$ cat src/rtl/block_fifo.sv
// First-word-fall-through FIFO: block RAM store plus one output register.
// Capacity is DEPTH+1 words; valid/ready on both sides, sync flush.
module block_fifo #(
   parameter int DATA_WIDTH  = 8,
   parameter int ADDR_BITS   = 4,
   parameter int ALMOST_FULL = 12
) (
   input  logic                  clk,
   input  logic                  rst_n,
   input  logic                  flush,
   input  logic                  in_valid,
   output logic                  in_ready,
   input  logic [DATA_WIDTH-1:0] in,
   output logic                  out_valid,
   input  logic                  out_ready,
   output logic [DATA_WIDTH-1:0] out,
   output logic [ADDR_BITS:0]    count,
   output logic                  almost_full
);

   localparam int DEPTH = 2 ** ADDR_BITS;
   localparam logic [ADDR_BITS:0] RAM_FULL = (ADDR_BITS + 1)'(DEPTH);
   localparam logic [ADDR_BITS:0] AF_LEVEL = (ADDR_BITS + 1)'(ALMOST_FULL);
   localparam logic [ADDR_BITS:0] CNT_ONE = (ADDR_BITS + 1)'(1);
   localparam logic [ADDR_BITS-1:0] PTR_ONE = ADDR_BITS'(1);

   logic [DATA_WIDTH-1:0] mem [DEPTH];

   logic [ADDR_BITS-1:0]  wr_ptr;
   logic [ADDR_BITS-1:0]  rd_ptr;
   logic [ADDR_BITS:0]    ram_count;
   logic [DATA_WIDTH-1:0] out_reg;
   logic                  wr;
   logic                  pop;
   logic                  load;

   assign in_ready = rst_n & ~flush & (ram_count != RAM_FULL);
   assign wr       = in_valid & in_ready;
   assign pop      = out_valid & out_ready;
   // ram_count is registered, so a load never sees a same-edge write
   assign load     = ~flush & (ram_count != '0) & (~out_valid | out_ready);

   assign out         = out_reg;
   assign count       = ram_count + {{ADDR_BITS{1'b0}}, out_valid};
   assign almost_full = (count >= AF_LEVEL);

   always_ff @(posedge clk) begin
      if (wr) begin
         mem[wr_ptr] <= in;
      end
   end

   always_ff @(posedge clk or negedge rst_n) begin
      if (!rst_n) begin
         out_reg <= '0;
      end else if (load) begin
         out_reg <= mem[rd_ptr];
      end
   end

   always_ff @(posedge clk or negedge rst_n) begin
      if (!rst_n) begin
         wr_ptr    <= '0;
         rd_ptr    <= '0;
         ram_count <= '0;
         out_valid <= 1'b0;
      end else if (flush) begin
         wr_ptr    <= '0;
         rd_ptr    <= '0;
         ram_count <= '0;
         out_valid <= 1'b0;
      end else begin
         if (wr) begin
            wr_ptr <= wr_ptr + PTR_ONE;
         end
         if (load) begin
            rd_ptr <= rd_ptr + PTR_ONE;
         end
         unique case ({wr, load})
            2'b10:   ram_count <= ram_count + CNT_ONE;
            2'b01:   ram_count <= ram_count - CNT_ONE;
            default: ram_count <= ram_count;
         endcase
         if (load) begin
            out_valid <= 1'b1;
         end else if (pop) begin
            out_valid <= 1'b0;
         end
      end
   end

endmodule

$ cat config.mk
export PLATFORM = ihp-sg13g2
export DESIGN_NAME = block_fifo
export DESIGN_NICKNAME = d
export VERILOG_FILES = /design/src/rtl/block_fifo.sv
export SDC_FILE = /design/constraint.sdc
export NUM_CORES = 1
export LEC_CHECK = 0
export BUFFER_PORTS_ARGS = -buffer_cell sg13g2_buf_2
export CORE_MARGIN = 20
export CORE_UTILIZATION = 55
export CTS_CLUSTER_DIAMETER = 120
export CTS_CLUSTER_SIZE = 5
export DETAILED_ROUTE_END_ITERATION = 10
export GPL_TIMING_DRIVEN = 0
export PLACE_DENSITY = 0.78
export SLEW_MARGIN = 20
export SYNTH_ARGS = -nofsm -noshare
export SYNTH_HDL_FRONTEND = slang
export SYNTH_SLANG_ARGS = --single-unit
$ cat constraint.sdc
create_clock -name clk -period 1.2 [get_ports clk]
set_input_delay 0.06 -clock clk [delete_from_list [all_inputs] [get_ports clk]]
set_output_delay 0.06 -clock clk [all_outputs]
set_load 0.01 [all_outputs]
==> summary.txt, run 1 <==
Pwr
  • Seq pwr share: a little under half
  • Static Leakage: 559.0 nW
  • VDD IR-drop max: approximately 9000 uV
  • Switching power: 3.125 mW
  • P_int: 13.41 mW
  • Pwr dens: about 970 nW/um^2
  • Gate power share: between 10% and 20%
  • Sw Ratio: a little under a fifth
  • Clk pwr share: between 30% and 40%
  • Total power: between 15 and 20 mW

Yosys
  • Post-Synthesis Cells: slightly below 500
  • Synthesized flop and latch total: 150
  • Mapped Area: about 13000 sq um
  • Mux cell area share after synthesis: a little under a third
  • Largest family of logic cells by synthesized area: multiplexers
  • XOR/XNOR Fraction of Synth Area: under 10%
  • Count leader, synth: dfrbpq_1
  • Compound-cell area share of the yosys netlist: roughly 1.8%
  • Mapped Avg Cell Area: between 20 and 30 sq um
  • Count of cell types in the netlist: 32
  • Simple-gate share of the synthesized area: about 4.9%
  • Top_reg_cell synth: dfrbpq_1
  • Area leader, netlist: dfrbpq_1
  • Sequential-to-total area share from yosys stat: a little under three fifths
  • Most frequent cells after synthesis: 150 x dfrbpq_1, 137 x mux2_1, 40 x mux4_1
  • Top post-synthesis cells by area: dfrbpq_1 56%, mux2_1 19%, mux4_1 12%
  • Area share of the leading cell type in the synthesized netlist: between 50% and 60%
  • Ys Warns: 1

CTS
  • Clock Path Buffers: 3
  • Clock slew at reported path FFs: roughly 0.03 ns
  • CTS tree: built
  • H-Tree Depth: 5
  • Worst skew pair latency: roughly 0.37 ns
  • Clk root buf: buf_8
  • TritonCTS Buffers: 49
  • Sink Count: 150

Layout
  • Largest register FFs: 128
  • Seq. cell area: 7361 sq um
  • Area Growth Syn to Fin: 29.60%
  • Post-layout nets: slightly below 800
  • Antenna fix cells: 0
  • Fillers: 839
  • Fraction of layout cells with a size suffix above 1: 19.56%
  • Area of the multi-input gates: just over 5000 sq um

Die
  • Core area: 23300 sq um
  • # IOs: 29
  • Cell row count: 40
  • Initial Util: ~56%
  • Die boundary width: a little under 200 um
  • Total Die Area: about 38000 sq um
  • Die Height: 194.3 um
  • Number of well taps: 0

Setup path
  • Most frequent cell on the critical path: buf_8
  • Buf/Inv on CP: 3
  • Crit Path Class: register to register
  • Critical Path Sink Type: register
  • CP Max Fanout: 8
  • Largest stage delay on the critical path: about 0.20 ns
  • Required time of the critical path: between 1 and 1.5 ns
  • Cell family with most CP delay: simple AND/OR/NAND/NOR gates
  • Startpoint types: register
  • Slowest-stage cell, CP: dfrbpq_2
  • Cells along the critical path: nor4_2 > buf_2 > a21o_2 > buf_8 > nor3_2 > nand3_1 > buf_8 > mux2_1
  • Crit path DAT: 1.59 ns

Place
  • Dpl ws: -0.8889 ns
  • Placer congestion estimate: roughly 0.47
  • Buffers on Ports: 19
  • HPWL after detailed placement: 17.03 mm

Global route
  • Overall Global Routing Usage: 8.718%
  • Number of global-route vias before repair: around 4900
  • Largest net degree at the start of global routing: 17
  • Grt total ovfl: 0
  • First-pass GRT wire length: between 30 and 40 mm
  • Antenna violations before repair: 0

Route
  • Final wirelength: between 20 and 25 mm
  • Avg Vias per Cell: 6.050
  • Detailed Routing Iterations Pass 1: 4
  • Metal3 Wirelength: ~11 mm
  • Wire length on Metal2: between 10 and 15 mm
  • ANT nets after route: 0
  • Drt drc: 0
  • Via count: between 4000 and 5000
  • DR WL Metal4: between 600 and 700 um
  • DR top layer: Metal5
  • Starting DRC count in detailed routing: ~280
  • DR WL/cell: approximately 32 um

Timing
  • Final WS setup: -0.1385 ns
  • Final Max Slew Viols: 0
  • Setup violations, final: about 140
  • Relative slew slack: 89.46%
  • Final Hold Slack: approximately 0.04 ns
  • Slew @ Worst Pin: between 0.2 and 0.3 ns
  • Min Clock Period, post-route: roughly 1.3 ns
  • Final Hold Fails: 0
  • Max-fanout violation count: 1
  • Final period util: 111.5%
  • RSZ-0062 raised after global routing: true
  • Clock skew: approximately 0.0075 ns
  • Fmax: 747.1 MHz

Worst hold path
  • Type of the most critical hold path: input pin to asynchronous set/reset pin

Outcome
  • Failing checks: fanout limit, setup timing
  • Status: finished, violations left

Flow run
  • Max Cap Viol: 0
layout make-up:
type / count / area share, %
sequential: 150 / 43.36
multi-input combinational: 279 / 30.13
clock buffer: 49 / 8.860
timing repair buffer: 93 / 7.021
tie: 128 / 5.472
buffer: 48 / 4.521
clock inverter: 10 / 0.3206
inverter: 10 / 0.3206
cell families after synthesis:
group                     after synthesis
buffers and inverters                  64
DFF                                   150
and+or+nand+nor                        68
xor gates and xnor gates               11
muxes                                 177
other                                   1
AOI/OAI and AO/OA                      23
power by group through the flow:
stage | Combinational [mW] | Clock, mW | Sequential, mW
floorplan | 1.92 | 0 | 7.54
global placement | 2.41 | 0 | 7.53
finish | 3.26 | 5.73 | 7.54
detailed placement | 2.55 | 0 | 7.56
global route | 3.44 | 5.97 | 7.57
CTS | 3.05 | 5.73 | 7.54
metal layers:
layer | up-vias | GRT usage, %
Metal5 | - | 0
Metal4 | 2 | 0.09553
Metal3 | 101 | 14.24
Metal2 | 2170 | 21.28
Metal1 | 2367 | -
path summary, 6_finish.rpt:
check | start | end | slack (ns) | cells past startpoint
setup reg to reg | ram_count[3] | mem[12][4] | -0.14 | 8
hold reg to reg | mem[8][2] | mem[8][2] | 0.31 | 1
setup / recovery | ram_count[3] | mem[12][4] | -0.14 | 8
hold / removal | rst_n | ram_count[0] | 0.04 | 2
max in group asynchronous | rst_n | out[5] | 0.75 | 2
min in group clk | flush | ram_count[1] | 0.11 | 6
through the flow:
step / TNS (ns) / cells / instance area, sq um / util (%)
5_1_grt: -21.85 / 767 / 16980 / 72.87
3_3_place_gp: -30.84 / 640 / 14210 / 61.00
6_report: -12.14 / 767 / 16980 / 72.87
3_5_place_dp: -65.16 / 666 / 14400 / 61.81
4_1_cts: -9.211 / 752 / 16710 / 71.74
2_1_floorplan: 0 / 621 / 14040 / -
cells in the final DEF, fill, tap and decap left out, types with 3 or more instances in the layout:
master | Yosys | layout
xnor2_1 | 7 | 7
xor2_1 | 4 | 4
nand2_1 | 13 | 4
nor3_2 | 5 | 6
and2_1 | 5 | 3
a221oi_1 | 3 | 3
dlygate4sd3_1 | 0 | 11
nor2_1 | 19 | 17
a21o_1 | 3 | 3
tiehi | 1 | 128
o21ai_1 | 5 | 5
nand4_1 | 3 | 3
a21oi_1 | 11 | 9
nand3_1 | 8 | 8
buf_8 | 7 | 63
nand2_2 | 0 | 9
buf_16 | 0 | 23
mux4_1 | 40 | 40
buf_1 | 26 | 61
mux2_1 | 137 | 137
buf_4 | 17 | 4
dfrbpq_2 | 0 | 7
buf_2 | 4 | 28
inv_1 | 10 | 20
dfrbpq_1 | 150 | 143
timing repair:
action | in CTS | in global routing
pin swaps | 18 | 14
setup endpoints to repair | 153 | 153
setup buffers | 21 | 19
hold buffers | 10 | 1
hold endpoints to repair | 54 | 6
resized for setup | 67 | 25
(Power assumes the default switching activity.)
==> run 2, diff against run 1 <==
Settings changed: HOLD_SLACK_MARGIN set to 0.05.
==> summary.txt, run 2 (synthesized netlist as in run 1, its figures left out) <==
Layout
  • Post-layout nets: between 700 and 800
  • Design area: about 17000 sq um
  • Seq. cell area: 7361 sq um
  • Most common cell after layout, fill and taps aside: dfrbpq_1
  • Fillers: about 840
  • Fraction of layout cells with a size suffix above 1: about 20%
  • Antenna fix cells: 0
  • Final core utilization: around 73%
  • Largest register FFs: around 130
  • Area Growth Syn to Fin: 29.85%
  • Area of the multi-input gates: 5115 sq um
  • Commonest cells after routing, fill and taps aside: 143 x dfrbpq_1, 137 x mux2_1, 128 x tiehi, 63 x buf_8, 61 x buf_1

Timing
  • Final WS setup: -0.1406 ns
  • Max-fanout violation count: 1
  • Setup violations, final: 143
  • Clock skew: 0.007085 ns
  • RSZ-0062 raised after global routing: true
  • Final Max Slew Viols: 0
  • Final Hold Fails: 0
  • Fmax: 745.9 MHz
  • Min Clock Period, post-route: between 1 and 1.5 ns
  • Final period util: 111.7%
  • Relative slew slack: 89.57%
  • Setup TNS: -12.50 ns
  • Slew @ Worst Pin: ~0.26 ns

Setup path
  • Largest stage delay on the critical path: ~0.20 ns
  • Startpoint types: register
  • Critical Path Sink Type: register
  • R2R Setup Slk: -0.14 ns
  • Crit Path Class: register to register
  • CP Max Fanout: 8
  • Required time of the critical path: roughly 1.5 ns
  • Setup crit end: mem[12][4]
  • Reg2reg start: ram_count[3]
  • Reg2Reg Depth: 8
  • Crit path DAT: 1.59 ns
  • Most frequent cell on the critical path: buf_8
  • Crit path launch: ram_count[3]
  • RR Endpoint: mem[12][4]
  • Slowest-stage cell, CP: dfrbpq_2
  • Cells along the critical path: nor4_2 > buf_2 > a21o_2 > buf_8 > nor3_2 > nand3_1 > buf_8 > mux2_1

Route
  • Avg Vias per Cell: 6.014
  • Drt drc: 0
  • ANT nets after route: 0
  • Starting DRC count in detailed routing: around 280
  • DR WL/cell: ~32 um
  • DR WL Metal4: between 700 and 800 um
  • Wire length on Metal2: ~13 mm
  • Detailed Routing Iterations Pass 1: 4
  • Metal3 Wirelength: around 11 mm
  • Via count: roughly 4600
  • Final wirelength: 24.67 mm

Die
  • # IOs: 29
  • Die Height: 194.3 um
  • Core area: around 23000 sq um
  • Die boundary width: ~190 um
  • Number of well taps: 0
  • Total Die Area: ~38000 sq um
  • Initial Util: 56.23%
  • Cell row count: 40

Pwr
  • Pwr dens: roughly 1000 nW/um^2
  • Static Leakage: 558.2 nW
  • Total power: approximately 17 mW
  • VDD IR-drop max: 8978 uV

Place
  • HPWL after detailed placement: around 17 mm
  • Placer congestion estimate: 0.4721
  • Placed Area: ~14000 sq um
  • Buffers on Ports: 19
  • Dpl ws: -0.8889 ns

CTS
  • Sink Count: 150
  • TritonCTS Buffers: 49
  • Worst skew pair latency: 0.37 ns
  • Clock Path Buffers: 3
  • Clock slew at reported path FFs: about 0.030 ns
  • H-Tree Depth: 5
  • CTS tree: built
  • Clk root buf: buf_8

Outcome
  • Status: finished, violations left
  • Failing checks: fanout limit, setup timing

Global route
  • Number of global-route vias before repair: about 4900
  • First-pass GRT wire length: approximately 36 mm
  • Overall Global Routing Usage: under 10%
  • Antenna violations before repair: 0
  • Grt total ovfl: 0
  • Largest net degree at the start of global routing: 17

Flow run
  • Max Cap Viol: 0

Worst hold path
  • Type of the most critical hold path: input pin to register
[run 2: changes by cell type in the layout (fill, tap and decap cells not counted), sizes merged]
cell         previous run  this run
dlygate4sd3            11        13
[run 2: cell type report]
type,instances,area share (%)
Buffer,48,4.512
Timing Repair Buffer,95,7.200
Inverter,10,0.3200
Multi-Input combinational cell,279,30.07
Tie cell,128,5.461
Clock buffer,49,8.843
Clock inverter,10,0.3200
Sequential cell,150,43.27
[run 2: through the flow]
| stage | instances | hold WS, ns |
|---|---|---|
| after floorplan | 621 | 0.1570 |
| after global placement | 640 | 0.1949 |
| after detailed placement | 666 | 0.1959 |
| after CTS | 752 | 0.06213 |
| after global routing | 769 | 0.1002 |
| final | 769 | 0.1087 |
[run 2: worst max-delay path: cells and delay by family, from the launching register on]
| family | cells | cell delay, ns |
|---|---|---|
| compound gates | 1 | 0.15 |
| mux | 1 | 0.14 |
| buf+inv | 3 | 0.33 |
| simple gates | 3 | 0.41 |
| flops | 1 | 0.20 |
[run 2: routing by layer]
metal   GRT usage [%]  part of all wire, %  vias to the layer above
Metal1              -                    -                     2367
Metal2          21.28                   53                     2140
Metal3          14.24                   44                      118
Metal4        0.09553                  2.9                        0
Metal5              0                    0                        -
[run 2: worst min path at each step]
stage / startpoint / endpoint / slack [ns] / cells past startpoint
CTS: flush / ram_count[1] / 0.06 / 6
global route: flush / ram_count[1] / 0.10 / 6
global placement: flush / ram_count[3] / 0.19 / 2
floorplan: rst_n / out[0] / 0.16 / 0
finish: flush / ram_count[1] / 0.11 / 6
detailed placement: flush / ram_count[3] / 0.20 / 2
[run 2: timing repair]
item | 4_1_cts | 5_1_grt
setup endpoints to repair | 153 | 153
pin swaps | 18 | 14
endpoints found under the hold margin | 54 | 6
gates resized for setup | 67 | 25
hold buffers | 10 | 3
setup buffers | 21 | 19
[run 2: power by group]
group / switching [mW] / internal [mW] / total [mW]
combinational: 1.19 / 2.08 / 3.27
sequential: 0.179 / 7.36 / 7.54
clock: 1.76 / 3.97 / 5.73
total: 3.12 / 13.4 / 16.5
==> run 3, diff against run 2 <==
Settings changed: CELL_PAD_IN_SITES_DETAIL_PLACEMENT set to 1, CELL_PAD_IN_SITES_GLOBAL_PLACEMENT set to 1, CORE_UTILIZATION 55 to 48, PLACE_DENSITY 0.78 to unset, PLACE_DENSITY_LB_ADDON set to 0.1.
==> summary.txt, run 3 (synthesized netlist as in run 1, its figures left out) <==
Route
  • Avg Vias per Cell: around 5.9
  • Detailed Routing Iterations Pass 1: 4
  • Drt drc: 0
  • Starting DRC count in detailed routing: approximately 190
  • Metal3 Wirelength: 12.04 mm
  • Wire length on Metal2: roughly 14 mm
  • ANT nets after route: 0
  • Via count: ~4600
  • Final wirelength: 26.38 mm
  • DR WL Metal4: 212 um
  • DR WL/cell: approximately 34 um

Layout
  • Most common cell after layout, fill and taps aside: dfrbpq_1
  • Post-layout nets: 777
  • Fin cells: about 770
  • Fraction of layout cells with a size suffix above 1: 19.82%
  • Final core utilization: approximately 65%
  • Commonest cells after routing, fill and taps aside: 144 x dfrbpq_1, 137 x mux2_1, 128 x tiehi, 64 x buf_1, 61 x buf_8
  • Design area: 16920 sq um
  • Largest register FFs: roughly 130
  • Area Growth Syn to Fin: 29.16%
  • Antenna fix cells: 0

Timing
  • Min Clock Period, post-route: roughly 1.4 ns
  • Clock skew: just under 0.008 ns
  • Final Hold Slack: about 0.11 ns
  • RSZ-0062 raised after global routing: true
  • Final Hold Fails: 0
  • Max-fanout violation count: 1
  • Slew @ Worst Pin: 0.4670 ns
  • Final WS setup: -0.1604 ns
  • Setup TNS: -8.736 ns
  • Final Max Slew Viols: 0
  • Final period util: 113.4%
  • Fmax: approximately 740 MHz
  • Relative slew slack: between 80% and 90%
  • Setup violations, final: ~140

Pwr
  • Pwr dens: 972.9 nW/um^2
  • Total power: ~16 mW
  • VDD IR-drop max: 8463 uV
  • Static Leakage: about 650 nW

Setup path
  • Cells along the critical path: buf_8 > nor4_2 > buf_4 > buf_8 > a221oi_1 > buf_4 > buf_1 > and2_1 > a21oi_2 > mux2_1
  • Crit path DAT: 1.62 ns
  • Cell family with most CP delay: buffers and inverters
  • Buf/Inv on CP: 5
  • Largest stage delay on the critical path: around 0.19 ns
  • Crit Path Class: register to register
  • Critical Path Sink Type: register
  • Startpoint types: register
  • CP Max Fanout: 6
  • Slowest-stage cell, CP: dfrbpq_2
  • Required time of the critical path: approximately 1.5 ns

CTS
  • CTS tree: built
  • TritonCTS Buffers: 49
  • Sink Count: 150
  • Clock Path Buffers: 3
  • H-Tree Depth: 5
  • Clock slew at reported path FFs: approximately 0.03 ns
  • Clk root buf: buf_8
  • Worst skew pair latency: between 0.3 and 0.4 ns

Die
  • Total Die Area: approximately 42000 sq um
  • Die Height: between 200 and 250 um
  • # IOs: 29
  • Core area: between 20000 and 30000 sq um
  • Die boundary width: about 210 um
  • Initial Util: about half
  • Number of well taps: 0
  • Cell row count: 42

Place
  • Placed Area: between 10000 and 15000 sq um
  • Dpl ws: -0.9137 ns
  • Buffers on Ports: 19
  • HPWL after detailed placement: about 19 mm
  • Inst Count DP: 666
  • Placer congestion estimate: roughly 0.49

Global route
  • Number of global-route vias before repair: 5157
  • Grt total ovfl: 0
  • Metal2 Use GR: around 20%
  • GR Metal4 Demand/Resource: 0%
  • First-pass GRT wire length: 39.48 mm
  • GRT busiest layer: Metal2
  • Antenna violations before repair: 0
  • Largest net degree at the start of global routing: 17
  • Overall Global Routing Usage: between 8 and 9%
  • Metal3 track demand over resource: between 10% and 20%

Flow run
  • Max Cap Viol: 0

Outcome
  • Status: finished, violations left
  • Failing checks: fanout limit, setup timing

Worst hold path
  • Type of the most critical hold path: input pin to register
## run 3: cell type report
cell class	count	area, sq um
multi-input cells	279	5131
repair buffers	96	1125
plain buffers	50	762.0
fillers	1391	9219
flip-flops and latches	150	7359
clock inverters	10	54.43
tie cells	128	929.0
clock buffers	49	1504
inverters	10	54.43
## run 3: repair_timing
| action | in CTS | in global routing |
|---|---|---|
| gates resized for setup | 75 | 17 |
| endpoints found under the hold margin | 57 | 7 |
| pin swaps | 21 | 16 |
| setup buffers | 28 | 14 |
| endpoints found under the setup margin | 155 | 155 |
| hold buffers | 11 | 2 |
## run 3: worst paths after layout
path,slack (ns),end,cells past startpoint,startpoint
max,-0.16,ram_count[2],10,ram_count[2]
max in group asynchronous,0.73,out[6],2,rst_n
min in group asynchronous,0.14,rd_ptr[3],3,rst_n
min reg2reg,0.32,mem[9][3],1,mem[9][3]
min,0.11,ram_count[1],6,in_valid
max reg2reg,-0.16,ram_count[2],10,ram_count[2]
## run 3: worst min-delay path, cell delays in order
cell	delay, ns
buf_2	0.07
nand3b_1	0.07
nor2_1	0.05
o21ai_1	0.04
a21oi_1	0.07
a21o_1	0.08
## run 3: power by group
part	internal, mW	switching, mW	total (mW)
logic	1.97	1.20	3.17
registers	7.36	0.187	7.55
clock network	3.97	1.77	5.74
## run 3: routing by layer
metal / vias to the layer above / share of wire [%]
Metal3: 47 / 46
Metal4: 0 / 0.80
Metal2: 2140 / 54
Metal5: - / 0
Metal1: 2377 / -
